`src/rtl/bin_2_bcd_pkg.sv`:
```
// Shared types and constants for the sequential binary-to-BCD converter.
package bin_2_bcd_pkg;

    localparam int DIGIT_W = 4;

    typedef enum logic [1:0] {
        IDLE  = 2'd0,
        SHIFT = 2'd1,
        DONE  = 2'd2
    } state_t;

endpackage

```
`src/rtl/bin_2_bcd_digit.sv`:
```
// One BCD digit of the double-dabble chain: add 3 when >= 5, then shift left one place.
module bin_2_bcd_digit
    import bin_2_bcd_pkg::*;
(
    input  logic [DIGIT_W-1:0] digit,
    input  logic               carry_in,
    output logic [DIGIT_W-1:0] digit_next,
    output logic               carry_out
);

    logic [DIGIT_W-1:0] adj;

    always_comb begin
        adj = digit;
        if (digit >= DIGIT_W'(5)) begin
            adj = digit + DIGIT_W'(3);
        end
    end

    assign digit_next = {adj[DIGIT_W-2:0], carry_in};
    assign carry_out  = adj[DIGIT_W-1];

endmodule

```
`src/rtl/bin_2_bcd_seq.sv`:
```
// Sequential binary-to-BCD converter, one input bit per cycle, valid/ready on both sides.
// Optional leading-zero blanking mask is built only when BIN_2_BCD_SEQ_BLANK_EN is defined.
//
// state | meaning
// IDLE  | waiting for an input, bin_ready_o high
// SHIFT | one add-3/shift step per cycle, MSB first
// DONE  | result held on bcd_o until bcd_ready_i
module bin_2_bcd_seq
    import bin_2_bcd_pkg::*;
#(
    parameter int BIN_WIDTH = 16,
    parameter int BCD_WIDTH = 5
) (
    input  logic                         clk_i,
    input  logic                         rst_n_i,
    input  logic [BIN_WIDTH-1:0]         bin_i,
    input  logic                         bin_valid_i,
    output logic                         bin_ready_o,
    output logic [BCD_WIDTH*DIGIT_W-1:0] bcd_o,
    output logic                         bcd_valid_o,
    input  logic                         bcd_ready_i,
    output logic                         overflow_o,
    output logic [BCD_WIDTH-1:0]         blank_o
);

    localparam int CNT_W = $clog2(BIN_WIDTH + 1);
    localparam int BCD_W = BCD_WIDTH * DIGIT_W;

    state_t               state_q, state_d;
    logic [BIN_WIDTH-1:0] bin_q;
    logic [BCD_W-1:0]     bcd_q, bcd_nxt;
    logic                 ovf_q;
    logic [CNT_W-1:0]     cnt_q;
    logic [BCD_WIDTH:0]   carry;
    logic                 accept;
    logic                 last_shift;

    assign accept     = bin_valid_i && bin_ready_o;
    assign last_shift = (state_q == SHIFT) && (cnt_q == CNT_W'(1));

    always_ff @(posedge clk_i or negedge rst_n_i) begin
        if (!rst_n_i) begin
            state_q <= IDLE;
        end else begin
            state_q <= state_d;
        end
    end

    always_comb begin
        state_d = state_q;
        case (state_q)
            IDLE:    if (bin_valid_i) state_d = SHIFT;
            SHIFT:   if (cnt_q == CNT_W'(1)) state_d = DONE;
            DONE:    if (bcd_ready_i) state_d = IDLE;
            default: state_d = IDLE;
        endcase
    end

    always_comb begin
        bin_ready_o = 1'b0;
        bcd_valid_o = 1'b0;
        case (state_q)
            IDLE:    bin_ready_o = 1'b1;
            DONE:    bcd_valid_o = 1'b1;
            default: ;
        endcase
    end

    // The top bit of the captured input feeds digit 0; carries ripple upward.
    assign carry[0] = bin_q[BIN_WIDTH-1];

    for (genvar d = 0; d < BCD_WIDTH; d++) begin : g_digit
        bin_2_bcd_digit u_digit (
            .digit      (bcd_q[d*DIGIT_W +: DIGIT_W]),
            .carry_in   (carry[d]),
            .digit_next (bcd_nxt[d*DIGIT_W +: DIGIT_W]),
            .carry_out  (carry[d+1])
        );
    end

    always_ff @(posedge clk_i or negedge rst_n_i) begin
        if (!rst_n_i) begin
            bin_q <= '0;
            bcd_q <= '0;
            ovf_q <= 1'b0;
            cnt_q <= '0;
        end else if (accept) begin
            bin_q <= bin_i;
            bcd_q <= '0;
            ovf_q <= 1'b0;
            cnt_q <= CNT_W'(BIN_WIDTH);
        end else if (state_q == SHIFT) begin
            bin_q <= bin_q << 1;
            bcd_q <= bcd_nxt;
            ovf_q <= ovf_q | carry[BCD_WIDTH];
            cnt_q <= cnt_q - CNT_W'(1);
        end
    end

    assign bcd_o      = bcd_q;
    assign overflow_o = ovf_q;

`ifdef BIN_2_BCD_SEQ_BLANK_EN
    logic [BCD_WIDTH-1:0] blank_q, blank_d;

    // Digit d blanks when it and every digit above it are zero; digit 0 always shows.
    always_comb begin
        blank_d = '0;
        for (int d = 1; d < BCD_WIDTH; d++) begin
            blank_d[d] = ~|(bcd_nxt >> (DIGIT_W * d));
        end
    end

    always_ff @(posedge clk_i or negedge rst_n_i) begin
        if (!rst_n_i) begin
            blank_q <= '0;
        end else if (last_shift) begin
            blank_q <= blank_d;
        end else if (state_q != DONE) begin
            blank_q <= '0;
        end
    end

    assign blank_o = blank_q;
`else
    assign blank_o = '0;
`endif

endmodule

```
`config.mk`:
```
export PLATFORM = ihp-sg13g2
export DESIGN_NAME = bin_2_bcd_seq
export DESIGN_NICKNAME = d
export VERILOG_FILES = /design/src/rtl/bin_2_bcd_pkg.sv /design/src/rtl/bin_2_bcd_digit.sv /design/src/rtl/bin_2_bcd_seq.sv
export SDC_FILE = /design/constraint.sdc
export NUM_CORES = 1
export LEC_CHECK = 0
export BUFFER_PORTS_ARGS = -buffer_cell sg13g2_buf_4
export CORE_MARGIN = 35
export CORE_UTILIZATION = 50
export DETAILED_ROUTE_END_ITERATION = 7
export PLACE_DENSITY = 0.76
export SLEW_MARGIN = 20
export SYNTH_ARGS = -nofsm -noshare
export SYNTH_HDL_FRONTEND = slang
export SYNTH_SLANG_ARGS = --single-unit
```
`constraint.sdc`:
```
create_clock -name clk_i -period 0.8 [get_ports clk_i]
set_clock_uncertainty 0.1 [all_clocks]
set_input_delay 0.16 -clock clk_i [delete_from_list [all_inputs] [get_ports clk_i]]
set_output_delay 0.16 -clock clk_i [all_outputs]
set_load 0.1 [all_outputs]
```
==> metrics, run 1 <==
Final GP Congestion 0.505; highest ir drop seen on vdd 17200 uV; Max-Cap Viols 0; Die Width 159 um; Core ar. 0.00738 mm2; number of buffers inserted by port buffering 42; Metal4 WL post-DR 1.80 mm; total gr overflow 0; count of inserted antenna diode cells 0; detailed-route vias per instance 6.91; first-pass GRT wire length 16.6 mm; number of well taps 0; power density over the cells 1990 mW/mm2; number of global-route vias before repair 2392; leading cell type in the layout, fill and taps excluded sg13g2_buf_1; clock tree from TritonCTS built; Avg WL per Cell 35.9 um; run status finished, violations left; number of detailed-route iterations in the first pass 5; TritonCTS Sinks 44; number of DRC violations after detailed-routing iteration 0 299; post-synthesis cell area 0.00399 mm2; violations in the final reports negative setup slack; area added between synthesis and finish 68.7%; Die ar. 0.0254 mm2; largest incremental delay on the critical path 0.21 ns; chip height 159 um; number of antenna violations at the first check in global routing 0; mean instance size in the synthesized netlist 16.2 um2; class of the tightest hold or removal check in2async; Setup WS pre-CTS -0.176 ns; total routed wire length on the Metal2 layer 7.12 mm; Relative slew margins 0.897; largest net degree at the start of global routing 9; total global routing track utilization 0.0567; # setup viols final 67; period utilisation layout 1.30; Int Power 8.26 mW; H-tree level count 3; final worst slack -0.243 ns; Net Switching 5.10 mW; share of the synthesized netlist area taken by xor and xnor gates 0.0219; Vias 2731; post-layout min period 1.04 ns; WL Metal3 5.26 mm; setup repair after global routing missed its margin yes; clock transition at the registers of the reported paths 0.05 ns; cell chain of the critical path nand2b_2 -> buf_8 -> nor4_2 -> xnor2_1 -> nand2_1; master cell of the clock root buffer sg13g2_buf_4; Slowest cell on crit path sg13g2_dfrbpq_2; YS warnings 1; pins over their slew limit 0; clock share of power 0.078; nature of the critical path startpoint flip-flop; share of cells above drive strength 1 0.405; sequential-to-total area share from yosys stat 0.541; Crit path required time 0.82 ns; crit path launch state_q[1]; gate family responsible for the most delay along the worst path simple AND/OR/NAND/NOR gates; clock latency at the later pin of the worst-skew pair 0.24 ns; leakage power 138 nW; worst flop-to-flop path startpoint state_q[1]; buffer and inverter count on the worst path 1; worst endpoint data arrival time 1.07 ns; CP Capture Type flip-flop; total power consumption of the routed design 13.4 mW; DRC Markers 0; number of nets in the final layout 410; share of synthesized cell area in and, or, nand and nor gates 0.196; start-to-end type of the worst setup path reg2reg; multiplexer area fraction after synthesis 0; IO Count 48; Reg power frac 0.374; remaining antenna violation count after routing 0; cell row count 22; upper clock frequency limit 959 MHz; highest-count cells in the layout ignoring fill and taps sg13g2_buf_1 (70), sg13g2_o21ai_1 (41), sg13g2_buf_4 (33); HPWL Detailed 6.85 mm; Fin. Hold Viols 0; number of filler instances in the final layout 152; count of unique library cells instantiated by Yosys 26; number of max-fanout violations in the final report 0; Gate Count Post-Synth 246; slew at the pin with the worst max-slew slack 0.259 ns; initial core utilization 0.540; maximum number of buffers from clock root to sink 2; post-synthesis compound-gate area fraction 0.185; dominant combinational cell family by area after synthesis simple AND/OR/NAND/NOR gates; combinational group share of total power 0.548; cts bufs inserted 9; total routed wirelength 14.2 mm; CP max FO 4; post-synthesis sequential element count 44; switching share of total power 0.382
## flip-flops by register name, summed over array words and instances (netlist names)
| register | cells |
|---|---|
| bcd_o | 20 |
| bin_q | 16 |
| cnt_q | 5 |
| overflow_o | 1 |
| state_q | 2 |
## worst register-to-register path, stage delays in order (launching register included)
cell and delay (ns):
sg13g2_dfrbpq_2 0.21, sg13g2_nand2b_2 0.17, sg13g2_buf_8 0.12, sg13g2_nor4_2 0.15
sg13g2_xnor2_1 0.14, sg13g2_nand2_1 0.06
## power groups by stage
stage | Combinational, mW | Sequential, mW | Clock, mW
6_report | 7.32 | 5.00 | 1.04
5_1_grt | 7.62 | 5.06 | 1.14
4_1_cts | 6.16 | 4.89 | 0.992
3_5_place_dp | 4.52 | 4.91 | 0
3_3_place_gp | 4.44 | 4.88 | 0
2_1_floorplan | 1.98 | 6.06 | 0
## cells by family (layout without fill, tap and decap cells)
logic type,Yosys count,after routing
flops,44,44
other cells,1,5
simple gates,93,93
xor+xnor,6,6
compound gates,75,75
buf+inv,27,172
## cell usage after synthesis (all sizes together)
cell | n | area [um2]
nor4 | 2 | 32.7
a22oi | 17 | 184
nand3b | 1 | 12.7
a21o | 7 | 88.9
a21oi | 10 | 90.7
nor2b | 2 | 21.8
and2 | 2 | 18.1
nand2b | 11 | 99.8
or2 | 6 | 54.4
dfrbpq | 44 | 2160
nand3 | 11 | 99.8
buf | 18 | 169
nor2 | 18 | 131
tielo | 1 | 7.26
xnor2 | 5 | 72.6
nor3 | 11 | 99.8
inv | 9 | 50.8
nand2 | 29 | 210
o21ai | 41 | 372
xor2 | 1 | 14.5
## what timing repair did
action	CTS	global route
hold buffers	0	1
hold endpoints to repair	0	1
setup buffers	38	12
endpoints found under the setup margin	67	67
pin swaps	34	24
resized for setup	79	30
## through the flow
step                      hold WS, ns  cells  TNS [ns]  utilization  instance area, um2
after floorplan                 0.157    250     -3.73            -                4220
after global placement          0.174    330     -5.32        0.698                5150
after detailed placement        0.181    330     -6.46        0.698                5150
after CTS                      0.0199    384     -6.07        0.861                6360
after global routing         0.000584    395    -13.12        0.911                6730
final                          0.0275    395     -9.63        0.911                6730
## worst paths after layout
check	to	slack, ns	cells after the start
max in group asynchronous	overflow_o	0.26	2
min in group clk_i	bin_q[0]	0.04	3
worst min register to register	bin_q[10]	0.20	2
worst max register to register	cnt_q[4]	-0.24	5
worst min-delay path	bcd_o[4]	0.03	1
worst max-delay path	cnt_q[4]	-0.24	5
## area by class of cell
cell class | count | area, um2 | area share
Timing Repair Buffer | 147 | 2430 | 0.361
Sequential cell | 44 | 2200 | 0.327
Multi-Input combinational cell | 174 | 1830 | 0.272
Clock buffer | 12 | 152 | 0.0227
Inverter | 9 | 54.4 | 0.00809
Tie cell | 5 | 36.3 | 0.00540
Clock inverter | 4 | 21.8 | 0.00324
## per-layer routing
layer   vias up  GRT usage  share of wire
Metal4        4    0.00153           0.13
Metal2     1326      0.149           0.50
Metal1     1168          -              -
Metal5        -          0         0.0015
Metal3      233     0.0831           0.37
(Power assumes the default switching activity.)
==> run 2: changes to the inputs <==
Settings changed: PLACE_DENSITY 0.76 to 0.75, SYNTH_HIERARCHICAL set to 1.
==> run 2 against run 1 <==
Against the previous run: largest power group unchanged; power is 22% higher; first-iteration DRC count up 24%; the flow still finishes with violations (negative setup slack); design area up 12%.
==> metrics, run 2 <==
Reg power frac 0.310 (-0.064); upper clock frequency limit 931 MHz (-3.0%); clock share of power 0.062 (-0.016); violations in the final reports negative setup slack; nature of the critical path startpoint flip-flop; Slowest cell on crit path sg13g2_dfrbpq_2; Max-Cap Viols 0 (unchanged); FF+latch area 0.00220 mm2 (unchanged); run status finished, violations left; cts bufs inserted 9 (unchanged); pins over their slew limit 0 (unchanged); final worst slack -0.275 ns (-0.0320 ns); number of antenna violations at the first check in global routing 0 (unchanged); Relative slew margins 0.940 (+0.0433); highest-count cells in the layout ignoring fill and taps sg13g2_buf_8 (52), sg13g2_inv_1 (48), sg13g2_o21ai_1 (45); combined area of the multi-input logic cells 0.00168 mm2 (-8.5%); number of standard cells in the final layout excluding fillers 424 (+7.3%); Core ar. 0.00805 mm2 (+9.1%); number of global-route vias before repair 2577 (+7.7%); Crit path required time 0.81 ns (about the same); share of cells above drive strength 1 0.413 (+0.00767); leading cell type in the layout, fill and taps excluded sg13g2_buf_8; Avg WL per Cell 38.5 um (+7.1%); biggest area consumer among synthesized cells sg13g2_dfrbpq_1; combinational group share of total power 0.628 (+0.080); most common cell in the synthesized netlist sg13g2_o21ai_1; area added between synthesis and finish 75.3%; number of max-fanout violations in the final report 0 (unchanged); number of buffers inserted by port buffering 42 (unchanged); Die Width 163 um (+2.2%); slew at the pin with the worst max-slew slack 0.150 ns (-0.108 ns); largest incremental delay on the critical path 0.21 ns (about the same); CP max FO 6 (+2); sequential-to-total area share from yosys stat 0.501 (-0.0399); # setup viols final 67 (unchanged); IO Count 48 (unchanged); buffer and inverter count on the worst path 2 (+1); leakage power 153 nW (+11%); power density over the cells 2160 mW/mm2 (+8.6%); leading post-synthesis cells by cell area sg13g2_dfrbpq_1 (50%), sg13g2_o21ai_1 (9.5%), sg13g2_inv_1 (5.6%), sg13g2_a22oi_1 (5.3%), sg13g2_nand3_1 (5.1%); H-tree level count 3 (unchanged); clock transition at the registers of the reported paths 0.05 ns (about the same); number of detailed-route iterations in the first pass 4 (-1); post-layout min period 1.07 ns (+0.0320 ns); DRC Markers 0 (unchanged); total routed wirelength 16.3 mm (+15%); cell chain of the critical path buf_1 -> nor2b_2 -> nand3_1 -> buf_4 -> nor2_2 -> o21ai_1; max reg flops 20 (unchanged); YS warnings 8 (+7); number of DRC violations after detailed-routing iteration 0 370 (+24%); period utilisation layout 1.34 (+0.0400); CP Capture Type flip-flop; start-to-end type of the worst setup path reg2reg; number of filler instances in the final layout 155 (+2.0%); clock latency at the later pin of the worst-skew pair 0.24 ns (about the same); gate family responsible for the most delay along the worst path simple AND/OR/NAND/NOR gates; total gr overflow 0 (unchanged); class of the tightest hold or removal check in2reg; detailed-route vias per instance 6.85 (-0.87%); Setup WS pre-CTS -0.138 ns (+0.0378 ns); Fin. Hold Viols 0 (unchanged); count of unique library cells instantiated by Yosys 25 (-3.8%); leading cell types by count after synthesis sg13g2_o21ai_1 (45), sg13g2_dfrbpq_1 (44), sg13g2_inv_1 (44); initial core utilization 0.534 (-0.00545); clock tree from TritonCTS built; r2r setup slk -0.27 ns (-0.03 ns); area share of the largest cell type after synthesis 0.501 (-0.0399); TritonCTS Sinks 44 (unchanged); cell row count 23 (+4.5%); setup repair after global routing missed its margin yes; Setup TNS Final -10.27 ns (-0.639 ns); Gate Count Post-Synth 271 (+10%); HPWL Detailed 7.00 mm (+2.3%); number of well taps 0 (unchanged); Die ar. 0.0265 mm2 (+4.4%); cell total after placement 364 (+10%); Int Power 10.2 mW (+24%); largest net degree at the start of global routing 9 (unchanged); post-synthesis cell area 0.00430 mm2 (+8.0%); Final GP Congestion 0.498 (-1.4%); highest ir drop seen on vdd 24500 uV (+42%); mean instance size in the synthesized netlist 15.9 um2 (-2.0%); maximum number of buffers from clock root to sink 2 (unchanged); master cell of the clock root buffer sg13g2_buf_4; remaining antenna violation count after routing 0 (unchanged); number of nets in the final layout 442 (+7.8%); dominant synthesized flop cell sg13g2_dfrbpq_1; Net Switching 6.05 mW (+18%); worst endpoint data arrival time 1.09 ns (+0.02 ns); total global routing track utilization 0.0664 (+0.00977); post-synthesis sequential element count 44 (unchanged); chip height 163 um (+2.2%); count of inserted antenna diode cells 0 (unchanged); switching share of total power 0.372 (-0.0104); first-pass GRT wire length 19.4 mm (+17%); Vias 2906 (+6.4%)
[run 2: cell types whose count changed in the layout (fill, tap and decap cells not counted), moves of 7 or more]
| cell | previous run | this run |
|---|---|---|
| sg13g2_a21oi_2 | 7 | 0 |
| sg13g2_buf_1 | 70 | 43 |
| sg13g2_buf_16 | 17 | 27 |
| sg13g2_buf_8 | 32 | 52 |
| sg13g2_inv_1 | 12 | 48 |
| sg13g2_nand2_1 | 11 | 3 |
| sg13g2_nand2_2 | 18 | 3 |
| sg13g2_nand3_1 | 11 | 24 |
| sg13g2_nor2b_1 | 0 | 8 |
| sg13g2_nor3_2 | 11 | 1 |
[run 2: final timing paths]
path	from	end	depth (start not counted)
worst max-delay path	state_q[1]	cnt_q[3]	6
worst min-delay path	bcd_ready_i	state_q[1]	3
worst max register to register	state_q[1]	cnt_q[3]	6
worst min register to register	bin_q[5]	bin_q[5]	2
max in group asynchronous	rst_n_i	bin_q[7]	3
min in group asynchronous	rst_n_i	bin_q[9]	1
[run 2: per-layer routing]
layer | wire, um | global-route usage | share of wire
Metal5 | 48 | 0 | 0.0029
Metal4 | 2390 | 0.00286 | 0.15
Metal3 | 5910 | 0.0839 | 0.36
Metal2 | 7960 | 0.191 | 0.49
[run 2: worst register-to-register path: stages, from the launching register on]
cell,delay [ns]
sg13g2_dfrbpq_2,0.21
sg13g2_buf_1,0.08
sg13g2_nor2b_2,0.13
sg13g2_nand3_1,0.13
sg13g2_buf_4,0.12
sg13g2_nor2_2,0.08
sg13g2_o21ai_1,0.09
[run 2: logic make-up after synthesis]
group / after synthesis / share of synthesized area
compound gates: 72 / 0.166
xor+xnor: 6 / 0.0202
buf+inv: 67 / 0.120
flops: 44 / 0.501
mux: 10 / 0.0443
other cells: 1 / 0.00169
simple gates: 71 / 0.147
[run 2: stage by stage]
step	power, mW	area, um2	util	hold WS (ns)
2_1_floorplan	8.93	4400	-	0.157
3_3_place_gp	10.5	5450	0.676	0.179
3_5_place_dp	10.6	5450	0.676	0.184
4_1_cts	14.4	7090	0.881	0.0141
5_1_grt	16.8	7540	0.937	0.00224
6_report	16.3	7540	0.937	0.0288
[run 2: power groups by stage]
stage	clock, mW	sequential, mW	combinational, mW
after floorplan	0	6.28	2.65
after global placement	0	4.96	5.50
after detailed placement	0	5.00	5.65
after CTS	0.939	4.87	8.58
after global routing	1.09	5.08	10.7
final	1.01	5.05	10.2
[run 2: area by class of cell]
type	count	area share
sequential	44	0.291
tie	5	0.00481
clock inverter	4	0.00289
timing repair buffer	159	0.430
inverter	44	0.0317
clock buffer	9	0.0173
multi-input combinational	159	0.222
[run 2: timing repair]
| item | in CTS | in global routing |
|---|---|---|
| gates resized for setup | 122 | 58 |
| hold buffers | 1 | 0 |
| setup buffers | 81 | 15 |
| setup endpoints to repair | 67 | 67 |
| hold endpoints to repair | 1 | 0 |
| pin swaps | 16 | 35 |
==> run 3: changes to the inputs <==
--- a/constraint.sdc
+++ b/constraint.sdc
@@ -3,3 +3,3 @@
 set_input_delay 0.16 -clock clk_i [delete_from_list [all_inputs] [get_ports clk_i]]
 set_output_delay 0.16 -clock clk_i [all_outputs]
-set_load 0.1 [all_outputs]
+set_load 0.02 [all_outputs]
==> run 3 against run 2 <==
Against the previous run: the run still ends with negative setup slack unresolved; worst hold slack worse by 0.0045 ns; first-iteration DRC count decreased by 60%; maximum frequency grew 8.3%; flip-flop and latch count is the same; via count is 21% lower; routed wire length fell by 37%; non-clock buffer count shrank 1; clock-buffer cell count up 3; critical path depth is 1 higher; die area did not move; critical endpoint is now bin_q[0]; largest cell class unchanged.
==> metrics, run 3 (synthesized netlist as in run 2, its figures left out) <==
Fin. Hold Viols 0 (unchanged); number of detailed-route iterations in the first pass 4 (unchanged); number of standard cells in the final layout excluding fillers 426 (+0.47%); total power consumption of the routed design 12.1 mW (-26%); power density over the cells 1850 mW/mm2 (-14%); largest net degree at the start of global routing 9 (unchanged); clock latency at the later pin of the worst-skew pair 0.24 ns (about the same); number of max-fanout violations in the final report 0 (unchanged); highest ir drop seen on vdd 42600 uV (+74%); initial core utilization 0.534 (unchanged); count of inserted antenna diode cells 0 (unchanged); remaining antenna violation count after routing 0 (unchanged); area added between synthesis and finish 52.1%; first-pass GRT wire length 15.5 mm (-20%); Die ar. 0.0265 mm2 (unchanged); Final GP Congestion 0.503 (+1.1%); Relative slew margins 0.931 (-0.00886); master cell of the clock root buffer sg13g2_buf_4; Setup TNS Final -7.93 ns (+2.34 ns); Vias 2300 (-21%); cell row count 23 (unchanged); post-route core utilization 0.813 (-0.124); Core ar. 0.00805 mm2 (unchanged); Die Width 163 um (unchanged); total gr overflow 0 (unchanged); setup repair after global routing missed its margin yes; total global routing track utilization 0.0520 (-0.0144); DRC Markers 0 (unchanged); detailed-route vias per instance 5.40 (-21%); cell total after placement 353 (-3.0%); total routed wirelength 10.3 mm (-37%); number of well taps 0 (unchanged); start-to-end type of the worst setup path reg2reg; leakage power 170 nW (+11%); H-tree level count 3 (unchanged); post-layout min period 0.992 ns (-0.0828 ns); final-layout worst hold slack 0.0244 ns (-0.00449 ns); TritonCTS Sinks 44 (unchanged); Crit path required time 0.81 ns (about the same); slew at the pin with the worst max-slew slack 0.172 ns (+0.0222 ns); number of DRC violations after detailed-routing iteration 0 147 (-60%); share of cells above drive strength 1 0.354 (-0.0583); final worst slack -0.192 ns (+0.0828 ns); highest-count cells in the layout ignoring fill and taps sg13g2_buf_1 (63), sg13g2_inv_1 (48), sg13g2_o21ai_1 (45); period utilisation layout 1.24 (-0.103); leading cell type in the layout, fill and taps excluded sg13g2_buf_1; number of buffers inserted by port buffering 42 (unchanged); max reg flops 20 (unchanged); clock tree from TritonCTS built; number of global-route vias before repair 2312 (-10%); number of antenna violations at the first check in global routing 0 (unchanged); HPWL Detailed 6.52 mm (-6.9%); CP max FO 6 (unchanged); worst endpoint data arrival time 1.00 ns (-0.09 ns); maximum number of buffers from clock root to sink 2 (unchanged); CP Capture Type flip-flop; pins over their slew limit 0 (unchanged); IO Count 48 (unchanged); clock transition at the registers of the reported paths 0.04 ns (about the same); standard cell area after detailed placement 0.00530 mm2 (-2.8%); nature of the critical path startpoint flip-flop; upper clock frequency limit 1010 MHz (+8.3%); Max-Cap Viols 0 (unchanged); number of filler instances in the final layout 282 (+82%); chip height 163 um (unchanged); run status finished, violations left; number of nets in the final layout 441 (-0.23%); Avg WL per Cell 24.1 um (-37%); violations in the final reports negative setup slack; class of the tightest hold or removal check in2reg; cts bufs inserted 9 (unchanged); r2r setup slk -0.19 ns (+0.08 ns); Setup WS pre-CTS -0.111 ns (+0.0265 ns); # setup viols final 64 (-4.5%); Final Cell Area 0.00654 mm2 (-13%)
run 3: path summary, 6_finish.rpt:
check	cells after the start	end	startpoint
setup / recovery	7	bin_q[0]	state_q[1]
setup reg to reg	7	bin_q[0]	state_q[1]
min in group asynchronous	1	bcd_o[9]	rst_n_i
max in group asynchronous	2	overflow_o	rst_n_i
hold reg to reg	2	bin_q[0]	bin_q[0]
hold / removal	3	bin_q[0]	bin_i[0]
run 3: area by class of cell:
class,count,area [um2],area share
clock buffer,12,152,0.0233
clock inverter,4,21.8,0.00333
inverter,44,240,0.0366
multi-input combinational,159,1650,0.253
sequential,44,2200,0.336
tie,5,36.3,0.00554
timing repair buffer,158,2240,0.343
run 3: critical path: stages, from the launching register on:
cell	delay, ns
sg13g2_dfrbpq_2	0.21
sg13g2_nor2_2	0.09
sg13g2_buf_2	0.10
sg13g2_nand2_2	0.09
sg13g2_buf_8	0.11
sg13g2_buf_2	0.08
sg13g2_nand3_1	0.04
sg13g2_o21ai_1	0.05
run 3: what timing repair did:
| item | 4_1_cts | 5_1_grt |
|---|---|---|
| gates resized for setup | 70 | 18 |
| setup buffers | 45 | 13 |
| setup endpoints to repair | 67 | 67 |
| pin swaps | 17 | 15 |
| hold buffers | 0 | 0 |
run 3: routing by layer:
layer / vias to the layer above / global-route usage / wire length, um
Metal4: 2 / 0 / 224
Metal3: 49 / 0.0720 / 3940
Metal1: 1228 / - / -
Metal5: - / 0 / 7
Metal2: 1021 / 0.144 / 6110
run 3: where the power goes:
part,internal [mW],total (mW),switching (mW)
combinational,3.63,6.15,2.53
clock,0.471,0.999,0.528
sequential,4.44,4.94,0.497
total,8.54,12.1,3.55
